`config.mk`:
```
export PLATFORM = ihp-sg13g2
export DESIGN_NAME = alu_arbiter_flat
export DESIGN_NICKNAME = d
export VERILOG_FILES = /design/src/rtl/alu_arbiter_if.sv /design/src/rtl/alu_arbiter.sv /design/src/flat_wrapper.sv
export SDC_FILE = /design/constraint.sdc
export NUM_CORES = 1
export LEC_CHECK = 0
export BUFFER_PORTS_ARGS = -buffer_cell sg13g2_buf_4
export CORE_UTILIZATION = 45
export DETAILED_ROUTE_END_ITERATION = 7
export PLACE_DENSITY = 0.81
export SETUP_SLACK_MARGIN = 0.05
export SYNTH_ARGS = -nofsm -noshare
export SYNTH_HDL_FRONTEND = slang
export SYNTH_SLANG_ARGS = --single-unit
export TNS_END_PERCENT = 50
```
`constraint.sdc`:
```
create_clock -name clk -period 2.1 [get_ports clk]
set_input_delay 0.315 -clock clk [delete_from_list [all_inputs] [get_ports clk]]
set_output_delay 0.315 -clock clk [all_outputs]
set_load 0.005 [all_outputs]
```
`src/rtl/alu_arbiter_if.sv`:
```
// alu_arbiter_if: request/response channels between two requesters and the
// ALU arbiter. The requesters drive through the master modport. The arbiter
// receives through the slave modport. Both response channels share one
// result bus (rsp_s/rsp_cout).
interface alu_arbiter_if;
  logic        req0_valid;
  logic        req0_ready;
  logic [63:0] req0_a;
  logic [63:0] req0_b;
  logic        req0_cin;
  logic [1:0]  req0_op;

  logic        req1_valid;
  logic        req1_ready;
  logic [63:0] req1_a;
  logic [63:0] req1_b;
  logic        req1_cin;
  logic [1:0]  req1_op;

  logic        rsp0_valid;
  logic        rsp0_ready;
  logic        rsp1_valid;
  logic        rsp1_ready;
  logic [63:0] rsp_s;
  logic        rsp_cout;

  modport master (
    output req0_valid, req0_a, req0_b, req0_cin, req0_op,
    output req1_valid, req1_a, req1_b, req1_cin, req1_op,
    output rsp0_ready, rsp1_ready,
    input  req0_ready, req1_ready,
    input  rsp0_valid, rsp1_valid, rsp_s, rsp_cout
  );

  modport slave (
    input  req0_valid, req0_a, req0_b, req0_cin, req0_op,
    input  req1_valid, req1_a, req1_b, req1_cin, req1_op,
    input  rsp0_ready, rsp1_ready,
    output req0_ready, req1_ready,
    output rsp0_valid, rsp1_valid, rsp_s, rsp_cout
  );
endinterface

```
`src/rtl/alu_arbiter.sv`:
```
// alu_arbiter: shares one external combinational 64-bit ALU between two
// requesters. An accepted request is latched, held on the ALU pins for
// SETTLE_CYCLES cycles, and then the ALU output is captured. The captured
// result is returned on the granted requester's response channel.
// Optional build macro: ALU_ARB_FIXED_PRIO_EN. When it is defined, ties always
// go to requester 0. When it is not defined, ties are granted round-robin.
module alu_arbiter #(
  parameter int unsigned SETTLE_CYCLES = 4   // legal range 1..255
) (
  input  logic         clk,
  input  logic         rst,
  alu_arbiter_if.slave bus,
  output logic [63:0]  alu_a,
  output logic [63:0]  alu_b,
  output logic         alu_cin,
  output logic [1:0]   alu_op,
  input  logic [63:0]  alu_s,
  input  logic         alu_cout,
  output logic         busy
);

  typedef enum logic [1:0] {
    IDLE = 2'd0,
    EXEC = 2'd1,
    RESP = 2'd2
  } state_e;

  localparam logic [7:0] SETTLE_INIT = 8'(SETTLE_CYCLES - 1);

  state_e      state_q, state_d;
  logic [7:0]  cnt_q, cnt_d;
  logic        gid_q, gid_d;      // requester currently being served
  logic        last_q, last_d;    // requester served most recently
  logic [63:0] a_q, a_d;
  logic [63:0] b_q, b_d;
  logic        cin_q, cin_d;
  logic [1:0]  op_q, op_d;
  logic [63:0] s_q, s_d;
  logic        cout_q, cout_d;

  logic        grant_s;
  logic        rsp_ack_s;
  logic        req0_rdy_s;
  logic        req1_rdy_s;

  // Pick a requester for the IDLE state, and decode the response handshake of the served one.
  always_comb begin
    grant_s   = 1'b0;
    rsp_ack_s = gid_q ? bus.rsp1_ready : bus.rsp0_ready;
    if (bus.req0_valid && bus.req1_valid) begin
`ifdef ALU_ARB_FIXED_PRIO_EN
      grant_s = 1'b0;
`else
      grant_s = ~last_q;
`endif
    end else if (bus.req1_valid) begin
      grant_s = 1'b1;
    end else begin
      grant_s = 1'b0;
    end
  end

  // Next-state logic: accept, settle countdown, result capture, response handshake.
  always_comb begin
    state_d    = state_q;
    cnt_d      = cnt_q;
    gid_d      = gid_q;
    last_d     = last_q;
    a_d        = a_q;
    b_d        = b_q;
    cin_d      = cin_q;
    op_d       = op_q;
    s_d        = s_q;
    cout_d     = cout_q;
    req0_rdy_s = 1'b0;
    req1_rdy_s = 1'b0;
    case (state_q)
      IDLE: begin
        req0_rdy_s = bus.req0_valid && !grant_s;
        req1_rdy_s = bus.req1_valid && grant_s;
        if (req0_rdy_s || req1_rdy_s) begin
          gid_d   = grant_s;
          a_d     = grant_s ? bus.req1_a   : bus.req0_a;
          b_d     = grant_s ? bus.req1_b   : bus.req0_b;
          cin_d   = grant_s ? bus.req1_cin : bus.req0_cin;
          op_d    = grant_s ? bus.req1_op  : bus.req0_op;
          cnt_d   = SETTLE_INIT;
          state_d = EXEC;
        end else begin
          state_d = IDLE;
        end
      end
      EXEC: begin
        if (cnt_q == 8'd0) begin
          s_d     = alu_s;
          cout_d  = alu_cout;
          state_d = RESP;
        end else begin
          cnt_d = cnt_q - 8'd1;
        end
      end
      RESP: begin
        if (rsp_ack_s) begin
          state_d = IDLE;
`ifndef ALU_ARB_FIXED_PRIO_EN
          last_d  = gid_q;
`endif
        end else begin
          state_d = RESP;
        end
      end
      default: begin
        state_d = IDLE;
      end
    endcase
  end

  // State and datapath registers, with synchronous reset.
  always_ff @(posedge clk) begin
    if (rst) begin
      state_q <= IDLE;
      cnt_q   <= 8'd0;
      gid_q   <= 1'b0;
      last_q  <= 1'b1;
      a_q     <= 64'd0;
      b_q     <= 64'd0;
      cin_q   <= 1'b0;
      op_q    <= 2'd0;
      s_q     <= 64'd0;
      cout_q  <= 1'b0;
    end else begin
      state_q <= state_d;
      cnt_q   <= cnt_d;
      gid_q   <= gid_d;
      last_q  <= last_d;
      a_q     <= a_d;
      b_q     <= b_d;
      cin_q   <= cin_d;
      op_q    <= op_d;
      s_q     <= s_d;
      cout_q  <= cout_d;
    end
  end

  // The ALU sees only latched operands, so its inputs stay stable while it settles.
  assign alu_a   = a_q;
  assign alu_b   = b_q;
  assign alu_cin = cin_q;
  assign alu_op  = op_q;

  assign bus.req0_ready = req0_rdy_s;
  assign bus.req1_ready = req1_rdy_s;
  assign bus.rsp0_valid = (state_q == RESP) && !gid_q;
  assign bus.rsp1_valid = (state_q == RESP) && gid_q;
  assign bus.rsp_s      = s_q;
  assign bus.rsp_cout   = cout_q;
  assign busy           = (state_q != IDLE);

endmodule
```
`src/flat_wrapper.sv`:
```
// flat-port wrapper written by rule: the top's interface ports become plain ports
module alu_arbiter_flat 
#(
  parameter int unsigned SETTLE_CYCLES = 4                        
)
  (clk, rst, alu_a, alu_b, alu_cin, alu_op, alu_s, alu_cout, busy, bus_req0_valid, bus_req0_a, bus_req0_b, bus_req0_cin, bus_req0_op, bus_req1_valid, bus_req1_a, bus_req1_b, bus_req1_cin, bus_req1_op, bus_rsp0_ready, bus_rsp1_ready, bus_req0_ready, bus_req1_ready, bus_rsp0_valid, bus_rsp1_valid, bus_rsp_s, bus_rsp_cout);
  alu_arbiter_if bus_i ();
  input  logic clk;
  input  logic rst;
  output logic [63:0] alu_a;
  output logic [63:0] alu_b;
  output logic alu_cin;
  output logic [1:0] alu_op;
  input  logic [63:0] alu_s;
  input  logic alu_cout;
  output logic busy;
  input wire logic [$bits(bus_i.req0_valid)-1:0] bus_req0_valid;
  input wire logic [$bits(bus_i.req0_a)-1:0] bus_req0_a;
  input wire logic [$bits(bus_i.req0_b)-1:0] bus_req0_b;
  input wire logic [$bits(bus_i.req0_cin)-1:0] bus_req0_cin;
  input wire logic [$bits(bus_i.req0_op)-1:0] bus_req0_op;
  input wire logic [$bits(bus_i.req1_valid)-1:0] bus_req1_valid;
  input wire logic [$bits(bus_i.req1_a)-1:0] bus_req1_a;
  input wire logic [$bits(bus_i.req1_b)-1:0] bus_req1_b;
  input wire logic [$bits(bus_i.req1_cin)-1:0] bus_req1_cin;
  input wire logic [$bits(bus_i.req1_op)-1:0] bus_req1_op;
  input wire logic [$bits(bus_i.rsp0_ready)-1:0] bus_rsp0_ready;
  input wire logic [$bits(bus_i.rsp1_ready)-1:0] bus_rsp1_ready;
  output wire logic [$bits(bus_i.req0_ready)-1:0] bus_req0_ready;
  output wire logic [$bits(bus_i.req1_ready)-1:0] bus_req1_ready;
  output wire logic [$bits(bus_i.rsp0_valid)-1:0] bus_rsp0_valid;
  output wire logic [$bits(bus_i.rsp1_valid)-1:0] bus_rsp1_valid;
  output wire logic [$bits(bus_i.rsp_s)-1:0] bus_rsp_s;
  output wire logic [$bits(bus_i.rsp_cout)-1:0] bus_rsp_cout;
  assign bus_i.req0_valid = bus_req0_valid;
  assign bus_i.req0_a = bus_req0_a;
  assign bus_i.req0_b = bus_req0_b;
  assign bus_i.req0_cin = bus_req0_cin;
  assign bus_i.req0_op = bus_req0_op;
  assign bus_i.req1_valid = bus_req1_valid;
  assign bus_i.req1_a = bus_req1_a;
  assign bus_i.req1_b = bus_req1_b;
  assign bus_i.req1_cin = bus_req1_cin;
  assign bus_i.req1_op = bus_req1_op;
  assign bus_i.rsp0_ready = bus_rsp0_ready;
  assign bus_i.rsp1_ready = bus_rsp1_ready;
  assign bus_req0_ready = bus_i.req0_ready;
  assign bus_req1_ready = bus_i.req1_ready;
  assign bus_rsp0_valid = bus_i.rsp0_valid;
  assign bus_rsp1_valid = bus_i.rsp1_valid;
  assign bus_rsp_s = bus_i.rsp_s;
  assign bus_rsp_cout = bus_i.rsp_cout;
  alu_arbiter #(.SETTLE_CYCLES(SETTLE_CYCLES)) u_core (.clk(clk), .rst(rst), .bus(bus_i), .alu_a(alu_a), .alu_b(alu_b), .alu_cin(alu_cin), .alu_op(alu_op), .alu_s(alu_s), .alu_cout(alu_cout), .busy(busy));
endmodule
```
==> flow_summary.yaml, run 1 <==
critical_path:
  crit_buf_inv: 3
  critPathRequiredTime_ns: 1.78
  worstSetupEndpointType: "output pin"
  r2r_cells: 6
  critical_path.max_fanout: 8
  start_kind: "flip-flop"
  slowest_stage: "dfrbpq_1"
  cpLargestDelayFamily: "buffers and inverters"
  max_stage_delay_ns: 0.21
  crit_chain: "nand2_1 > nand2_1 > buf_4 > buf_1 > nor2_1 > buf_4"
  cp.depth: 6
  crit_arrival_ns: 1.34
  criticalPathCategory: "flip-flop to output pin"
routing:
  wl_per_cell_um: 30.86
  first_pass_iters: 5
  route.metal3.wl_mm: 27.93
  drtIter0Drc: 767
  routed_wl_mm: 60.39
  ant_nets: 0
  wl_metal2_mm: 30.29
  metal4_length_mm: 2.166
  drcViolationCount: 0
  viasPerCell: 5.696
  via_count: 11150
cts:
  clk_latency_ns: 0.30
  cts_buffer_depth: 3
  h-tree-depth: 2
  postCtsSetupBuffers: 0
  ctsHoldBuffers: 0
  cts_resized: 0
  cts_tree: "built"
  clkSinkCount: 208
  cts-root-buf: "buf_8"
  clkTransAtPathRegs_ns: 0.03
  cts_inserted_buffers: 31
global_route:
  grt_max_degree: 9
  grt_pass1_vias: 11210
  grt_util_all_layers_pct: 13.19
  grt_pass1_wl_mm: 87.11
  grt.overflow.total: 0
  antenna_found_initial: 0
timing:
  skew_ns: 0.007269
  fmax_mhz: 603.2
  rsz0062_at_grt: "no"
  layout_worst_path_cycle_share_pct: 78.94
  finalHoldViolations: 0
  slew_headroom_pct: 78.76
  finalSetupViolCount: 0
  setup_ws_ns: 0.4423
  drv_fanout: 0
  fin_tns_setup_ns: 0
  min_period_ns: 1.658
  maxSlewViolCount: 0
  tightestPinTransition_ns: 0.5325
placement:
  portBuffers: 533
  gp_congestion: 0.6763
  post-place-ws_ns: 0.4692
  place_hpwl_mm: 51.26
synthesis:
  yosys_warnings: 1
  synth_flop_cell: "dfrbpq_1"
  syn_inst: 1124
  yosysSeqAreaShare_pct: 53.01
  synth_seq_cells: 208
  synth_top_area_cell: "dfrbpq_1"
  syn_avg_cell_area_sq_um: 17.10
  synth_cell_types: 30
  synth_top_cell_area_share_pct: 53.01
  synth_area_sq_um: 19220
  synth_area_leaders: "dfrbpq_1 53%, a21oi_1 16%, and3_1 8.7%"
finish:
  layout_common_cells: "536 x buf_4, 338 x a21oi_1, 208 x dfrbpq_1, 208 x tiehi, 164 x buf_1"
  nNetsFinal: 2290
  final_common_cell: "buf_4"
  fill_cells: 1960
  drive_gt1_share_pct: 31.43
  num_antenna_cells: 0
  syn_to_final_growth_pct: 55.03
power:
  power_density_nw_per_um2: 388.8
  totalPowerFinal_w: 0.01159
  vdd_drop_max_uv: 8595
  cellLeakagePower_nw: 1030
min_path:
  hold_path_class: "input pin to flip-flop"
  whs_path_depth: 3
die:
  tapCellCount: 0
  coreArea_sq_um: 42130
  die_h_um: 241.7
  dieArea_sq_um: 58410
  die_w_um: 241.7
  io_pins: 534
  start_util_pct: 45.62
  rows: 54
flow_run:
  drv_cap: 0
outcome:
  status: "complete, no violations"
## power breakdown
part,internal (W),switching (W),total (W)
Sequential,0.00599,0.000202,0.00619
Combinational,0.00111,0.00104,0.00215
Clock,0.00210,0.00115,0.00325
Total,0.00920,0.00239,0.0116
## kinds of logic (layout without fill, tap and decap cells)
family / count (synthesis) / after routing / synth area share (%)
compound gates: 478 / 478 / 22.63
simple gates: 311 / 311 / 16.59
flops: 208 / 208 / 53.01
buf+inv: 125 / 751 / 7.655
other cells: 1 / 208 / 0.03776
xor+xnor: 1 / 1 / 0.07551
## stage by stage
stage | utilization [%] | instance area, sq um | hold slack [ns] | instances
after global routing | 70.73 | 29800 | 0.1410 | 1957
after detailed placement | 67.44 | 28410 | 0.2911 | 1924
after global placement | 67.44 | 28410 | 0.2883 | 1924
after CTS | 70.73 | 29800 | 0.1576 | 1957
final | 70.73 | 29800 | 0.1779 | 1957
after floorplan | - | 20720 | 0.2837 | 1331
## Yosys cell counts (all sizes together), types with 2 or more instances
library cell  count
a21oi           338
dfrbpq          208
nand2           138
o21ai           136
and3            131
buf             120
nor2             12
inv               5
nand3             4
nor2b             4
or3               4
nand2b            3
nand3b            3
nor3              3
nor4              3
a22oi             2
and2              2
nand4             2
or2               2
## flip-flops by register name (all words and copies together) (netlist names)
register             flops
u_core.bus.rsp_cout      1
u_core.alu_cin           1
u_core.bus.rsp_s        64
u_core.state_q           2
u_core.cnt_q             8
u_core.gid_q             1
u_core.alu_op            2
u_core.last_q            1
u_core.alu_a            64
u_core.alu_b            64
## layout make-up
type	instances	area (sq um)	share of cell area, %
multi-input combinational	790	7553	25.35
sequential	208	10190	34.19
timing repair buffer	713	9132	30.64
inverter	5	27.22	0.09133
clock buffer	33	1388	4.658
tie	208	1510	5.066
## worst reg2reg max path, delay by kind of cell, from the launching register on
kind                   cells  stage delay [ns]
and+or+nand+nor            3             0.79
buffers and inverters      2             0.39
DFF                        1             0.25
AOI/OAI and AO/OA          1             0.08
## layer usage
| layer | part of all wire [%] | global-route usage [%] | vias to the layer above |
|---|---|---|---|
| Metal1 | - | - | 5592 |
| Metal2 | 50 | 31.90 | 5228 |
| Metal3 | 46 | 21.45 | 325 |
| Metal4 | 3.6 | 0.4334 | 2 |
| Metal5 | 0.013 | 0 | - |
## worst paths after layout
kind / startpoint / slack [ns] / endpoint
min reg2reg: u_core.bus.rsp_s[41] / 0.30 / u_core.bus.rsp_s[41]
max reg2reg: u_core.state_q[0] / 0.47 / u_core.bus.rsp_s[17]
min: alu_s[5] / 0.18 / u_core.bus.rsp_s[5]
max: u_core.last_q / 0.44 / bus_req1_ready
No activity file was read; power rests on OpenSTA's default activity.
==> inputs of run 2 (changes only) <==
==> constraint.sdc (replaced) <==
create_clock -name clk -period 1.6 [get_ports clk]
set_input_delay 0.24 -clock clk [delete_from_list [all_inputs] [get_ports clk]]
set_output_delay 0.24 -clock clk [all_outputs]
set_load 0.005 [all_outputs]
==> flow_summary.yaml, run 2 (synthesis gave the netlist of run 1 again) <==
cts:
  clk_latency_ns: 0.30
  h-tree-depth: 2
  ctsHoldBuffers: 0
  cts_resized: 0
  clkTransAtPathRegs_ns: 0.03
  cts-root-buf: "buf_8"
  postCtsSetupBuffers: 0
  cts_tree: "built"
  cts_inserted_buffers: 31
  cts_buffer_depth: 3
  clkSinkCount: 208
critical_path:
  r2r_slack_ns: 0.22
  start_kind: "flip-flop"
  r2r_end: "u_core.alu_b[26]"
  crit_chain: "nor2_2 > nor2b_1 > buf_2 > buf_1 > buf_1 > o21ai_1 > a21oi_1"
  worstSetupEndpointType: "flip-flop"
  criticalPathCategory: "flip-flop to flip-flop"
  endpoint: "u_core.alu_b[26]"
  cpLargestDelayFamily: "buffers and inverters"
  r2r_cells: 7
  slowest_stage: "dfrbpq_1"
  critical_path.max_fanout: 8
  critPathRequiredTime_ns: 1.77
  cp_common_cell: "buf_1"
  max_stage_delay_ns: 0.22
  crit_buf_inv: 3
  r2r-start: "u_core.state_q[0]"
  crit_arrival_ns: 1.55
  startpoint: "u_core.state_q[0]"
  cp.depth: 7
timing:
  min_period_ns: 1.380
  slew_headroom_pct: 89.95
  skew_ns: 0.007924
  finalSetupViolCount: 0
  tightestPinTransition_ns: 0.2520
  layout_worst_path_cycle_share_pct: 86.25
  setup_ws_ns: 0.2199
  fin_tns_setup_ns: 0
  maxSlewViolCount: 0
  finalHoldViolations: 0
  drv_fanout: 0
  fmax_mhz: 724.6
  rsz0062_at_grt: "no"
die:
  rows: 54
  tapCellCount: 0
  die_h_um: 241.7
  dieArea_sq_um: 58410
  coreArea_sq_um: 42130
  die_w_um: 241.7
  start_util_pct: 45.62
  io_pins: 534
routing:
  wl_per_cell_um: 30.42
  drtIter0Drc: 672
  viasPerCell: 5.570
  first_pass_iters: 5
  ant_nets: 0
  via_count: 10950
  routed_wl_mm: 59.81
  drcViolationCount: 0
finish:
  final_common_cell: "buf_4"
  ff_latch_area_sq_um: 10190
  layout_common_cells: "535 x buf_4, 338 x a21oi_1, 208 x dfrbpq_1, 208 x tiehi, 162 x buf_1"
  multiInputGateArea_sq_um: 7553
  final_cells: 1966
  post-route-util_pct: 70.92
  nNetsFinal: 2299
  syn_to_final_growth_pct: 55.45
  drive_gt1_share_pct: 31.84
  num_antenna_cells: 0
  fill_cells: 1875
power:
  internal_power_w: 0.01208
  p_sw_share_pct: 20.59
  totalPowerFinal_w: 0.01522
  power_density_nw_per_um2: 509.3
  p_sw_w: 0.003134
  vdd_drop_max_uv: 13400
  cellLeakagePower_nw: 1039
  power_frac_comb_pct: 18.6
  pwr-share-clk_pct: 28.0
  p_seq_share_pct: 53.4
outcome:
  status: "complete, no violations"
flow_run:
  drv_cap: 0
min_path:
  hold_path_class: "input pin to flip-flop"
  whs_path_depth: 3
global_route:
  grt.overflow.total: 0
  grt_max_degree: 9
  grt_pass1_vias: 11210
  grt_util_all_layers_pct: 13.09
  grt_pass1_wl_mm: 86.46
  antenna_found_initial: 0
placement:
  portBuffers: 533
  post-place-ws_ns: 0.2098
  dp.cells: 1933
  gp_congestion: 0.6435
  place_hpwl_mm: 51.17
-- run 2: per-layer routing --
| layer | wire [um] | global-route usage, % | vias to the layer above |
|---|---|---|---|
| Metal1 | - | - | 5601 |
| Metal2 | 30400 | 31.96 | 5088 |
| Metal3 | 27670 | 21.37 | 262 |
| Metal4 | 1743 | 0.03736 | 0 |
| Metal5 | 0 | 0 | - |
-- run 2: power by group through the flow --
| stage | clock network [W] | logic (W) | registers (W) |
|---|---|---|---|
| floorplan | 0 | 0.00132 | 0.00810 |
| global placement | 0 | 0.00274 | 0.00816 |
| detailed placement | 0 | 0.00280 | 0.00818 |
| CTS | 0.00428 | 0.00282 | 0.00813 |
| global route | 0.00446 | 0.00307 | 0.00817 |
| finish | 0.00426 | 0.00283 | 0.00813 |
-- run 2: worst min-delay path by stage --
stage,slack [ns],startpoint,endpoint
finish,0.10,alu_s[49],u_core.bus.rsp_s[49]
global route,0.07,alu_s[56],u_core.bus.rsp_s[56]
CTS,0.08,alu_s[49],u_core.bus.rsp_s[49]
detailed placement,0.29,u_core.bus.rsp_s[20],u_core.bus.rsp_s[20]
global placement,0.29,u_core.bus.rsp_s[10],u_core.bus.rsp_s[10]
floorplan,0.28,u_core.cnt_q[7],u_core.cnt_q[7]
-- run 2: worst reg2reg max path: cells and delay by family (launching register included) --
kind	cells	stage delay, ns
compound gates	2	0.20
buf+inv	3	0.55
flops	1	0.22
simple gates	2	0.28
-- run 2: area by class of cell --
type                            count  area share [%]
Clock buffer                       33           4.645
Inverter                            5         0.09109
Timing Repair Buffer              722           30.83
Tie cell                          208           5.052
Multi-Input combinational cell    790           25.28
Sequential cell                   208           34.10
-- run 2: stage by stage --
| step | area [sq um] | hold WS (ns) |
|---|---|---|
| 6_report | 29880 | 0.1025 |
| 3_3_place_gp | 28490 | 0.2886 |
| 5_1_grt | 29880 | 0.07289 |
| 2_1_floorplan | 20720 | 0.2837 |
| 3_5_place_dp | 28490 | 0.2934 |
| 4_1_cts | 29880 | 0.08123 |
==> inputs of run 3 (changes only) <==
--- a/config.mk
+++ b/config.mk
@@ -6,9 +6,9 @@
 export NUM_CORES = 1
 export LEC_CHECK = 0
 export BUFFER_PORTS_ARGS = -buffer_cell sg13g2_buf_4
-export CORE_UTILIZATION = 45
+export CORE_UTILIZATION = 39
 export DETAILED_ROUTE_END_ITERATION = 7
-export PLACE_DENSITY = 0.81
+export PLACE_DENSITY = 0.72
 export SETUP_SLACK_MARGIN = 0.05
 export SYNTH_ARGS = -nofsm -noshare
 export SYNTH_HDL_FRONTEND = slang
==> flow_summary.yaml, run 3 (synthesis gave the netlist of run 1 again) <==
cts:
  cts_buffer_depth: 3
  clkSinkCount: 208
  cts_resized: 0
  h-tree-depth: 2
  cts_inserted_buffers: 31
  cts-root-buf: "buf_8"
  clk_latency_ns: 0.30
  cts_tree: "built"
  ctsHoldBuffers: 0
  clkTransAtPathRegs_ns: 0.03
  postCtsSetupBuffers: 0
routing:
  wl_per_cell_um: 30.25
  first_pass_iters: 5
  viasPerCell: 5.460
  metal4_length_mm: 1.364
  wl_metal2_mm: 30.08
  ant_nets: 0
  route.metal3.wl_mm: 27.95
  drcViolationCount: 0
  via_count: 10720
  routed_wl_mm: 59.39
  drtIter0Drc: 509
critical_path:
  worstSetupEndpointType: "output pin"
  start_kind: "flip-flop"
  critPathRequiredTime_ns: 1.36
  criticalPathCategory: "flip-flop to output pin"
  crit_arrival_ns: 1.21
  critical_path.max_fanout: 8
die:
  start_util_pct: 39.62
  die_h_um: 257.0
  tapCellCount: 0
  rows: 58
  dieArea_sq_um: 66050
  die_w_um: 257.0
  io_pins: 534
  coreArea_sq_um: 48510
timing:
  finalHoldViolations: 0
  finalSetupViolCount: 0
  min_period_ns: 1.450
  setup_ws_ns: 0.1500
  maxSlewViolCount: 0
  tightestPinTransition_ns: 0.2149
  drv_fanout: 0
  rsz0062_at_grt: "no"
  fmax_mhz: 689.6
  slew_headroom_pct: 91.43
  skew_ns: 0.01179
  layout_worst_path_cycle_share_pct: 90.63
  fin_tns_setup_ns: 0
power:
  p_seq_share_pct: 53.2
  totalPowerFinal_w: 0.01525
  pwr-share-clk_pct: 28.0
  vdd_drop_max_uv: 8473
  p_sw_w: 0.003135
  power_density_nw_per_um2: 509.1
  p_sw_share_pct: 20.55
  cellLeakagePower_nw: 1416
  power_frac_comb_pct: 18.8
  internal_power_w: 0.01212
finish:
  drive_gt1_share_pct: 32.60
  num_antenna_cells: 0
  nNetsFinal: 2296
  layout_common_cells: "538 x buf_4, 338 x a21oi_1, 208 x dfrbpq_1, 208 x tiehi, 145 x buf_1"
  post-route-util_pct: 61.75
  final_common_cell: "buf_4"
  syn_to_final_growth_pct: 55.85
global_route:
  grt_pass1_wl_mm: 85.92
  grt.overflow.total: 0
  grt_util_all_layers_pct: 11.43
  grt_max_degree: 9
  grt_pass1_vias: 11200
  antenna_found_initial: 0
outcome:
  status: "complete, no violations"
min_path:
  hold_path_class: "input pin to flip-flop"
placement:
  place_hpwl_mm: 50.85
  portBuffers: 533
  post-place-ws_ns: 0.2266
  gp_congestion: 0.6397
flow_run:
  drv_cap: 0
## run 3: cell types whose count changed in the layout (fill, tap and decap cells not counted)
| cell | before | now |
|---|---|---|
| buf_1 | 162 | 145 |
| buf_4 | 535 | 538 |
| buf_8 | 8 | 12 |
| buf_2 | 22 | 29 |
## run 3: final timing paths
| check | startpoint | end | slack, ns | depth (start not counted) |
|---|---|---|---|---|
| worst max register to register | u_core.state_q[1] | u_core.alu_b[45] | 0.21 | 7 |
| worst min-delay path | alu_s[50] | u_core.bus.rsp_s[50] | 0.1 | 3 |
| worst min register to register | u_core.bus.rsp_s[47] | u_core.bus.rsp_s[47] | 0.30 | 2 |
| worst max-delay path | u_core.last_q | bus_req1_ready | 0.15 | 7 |
## run 3: through the flow
step	hold slack, ns	std cells	cell area (sq um)
floorplan	0.2837	1331	20720
global placement	0.2869	1930	28570
detailed placement	0.2925	1930	28570
CTS	0.07544	1963	29960
global route	0.06704	1963	29960
finish	0.09746	1963	29960
## run 3: worst max-delay path: stages (launching register included)
cell      delay (ns)
dfrbpq_1        0.19
nand2_1         0.07
nand2_1         0.11
buf_8           0.12
buf_2           0.12
buf_2           0.12
nor2_1          0.08
buf_4           0.11
## run 3: power by group through the flow
stage	clock network [W]	registers, W	logic (W)
floorplan	0	0.00810	0.00132
global placement	0	0.00815	0.00282
detailed placement	0	0.00817	0.00286
CTS	0.00431	0.00812	0.00287
global route	0.00450	0.00816	0.00312
finish	0.00427	0.00812	0.00287
## run 3: per-layer routing
metal | part of all wire, % | vias to the layer above | track usage, %
Metal1 | - | 5598 | -
Metal5 | 0 | - | 0
Metal3 | 47 | 162 | 19.13
Metal4 | 2.3 | 0 | 0.2229
Metal2 | 51 | 4957 | 27.10
## run 3: area by class of cell
cell class | instances | area, sq um
clock buffers | 33 | 1388
fillers | 2462 | 18560
inverters | 5 | 27.22
multi-input cells | 790 | 7553
flip-flops and latches | 208 | 10190
tie cells | 208 | 1510
repair buffers | 719 | 9290
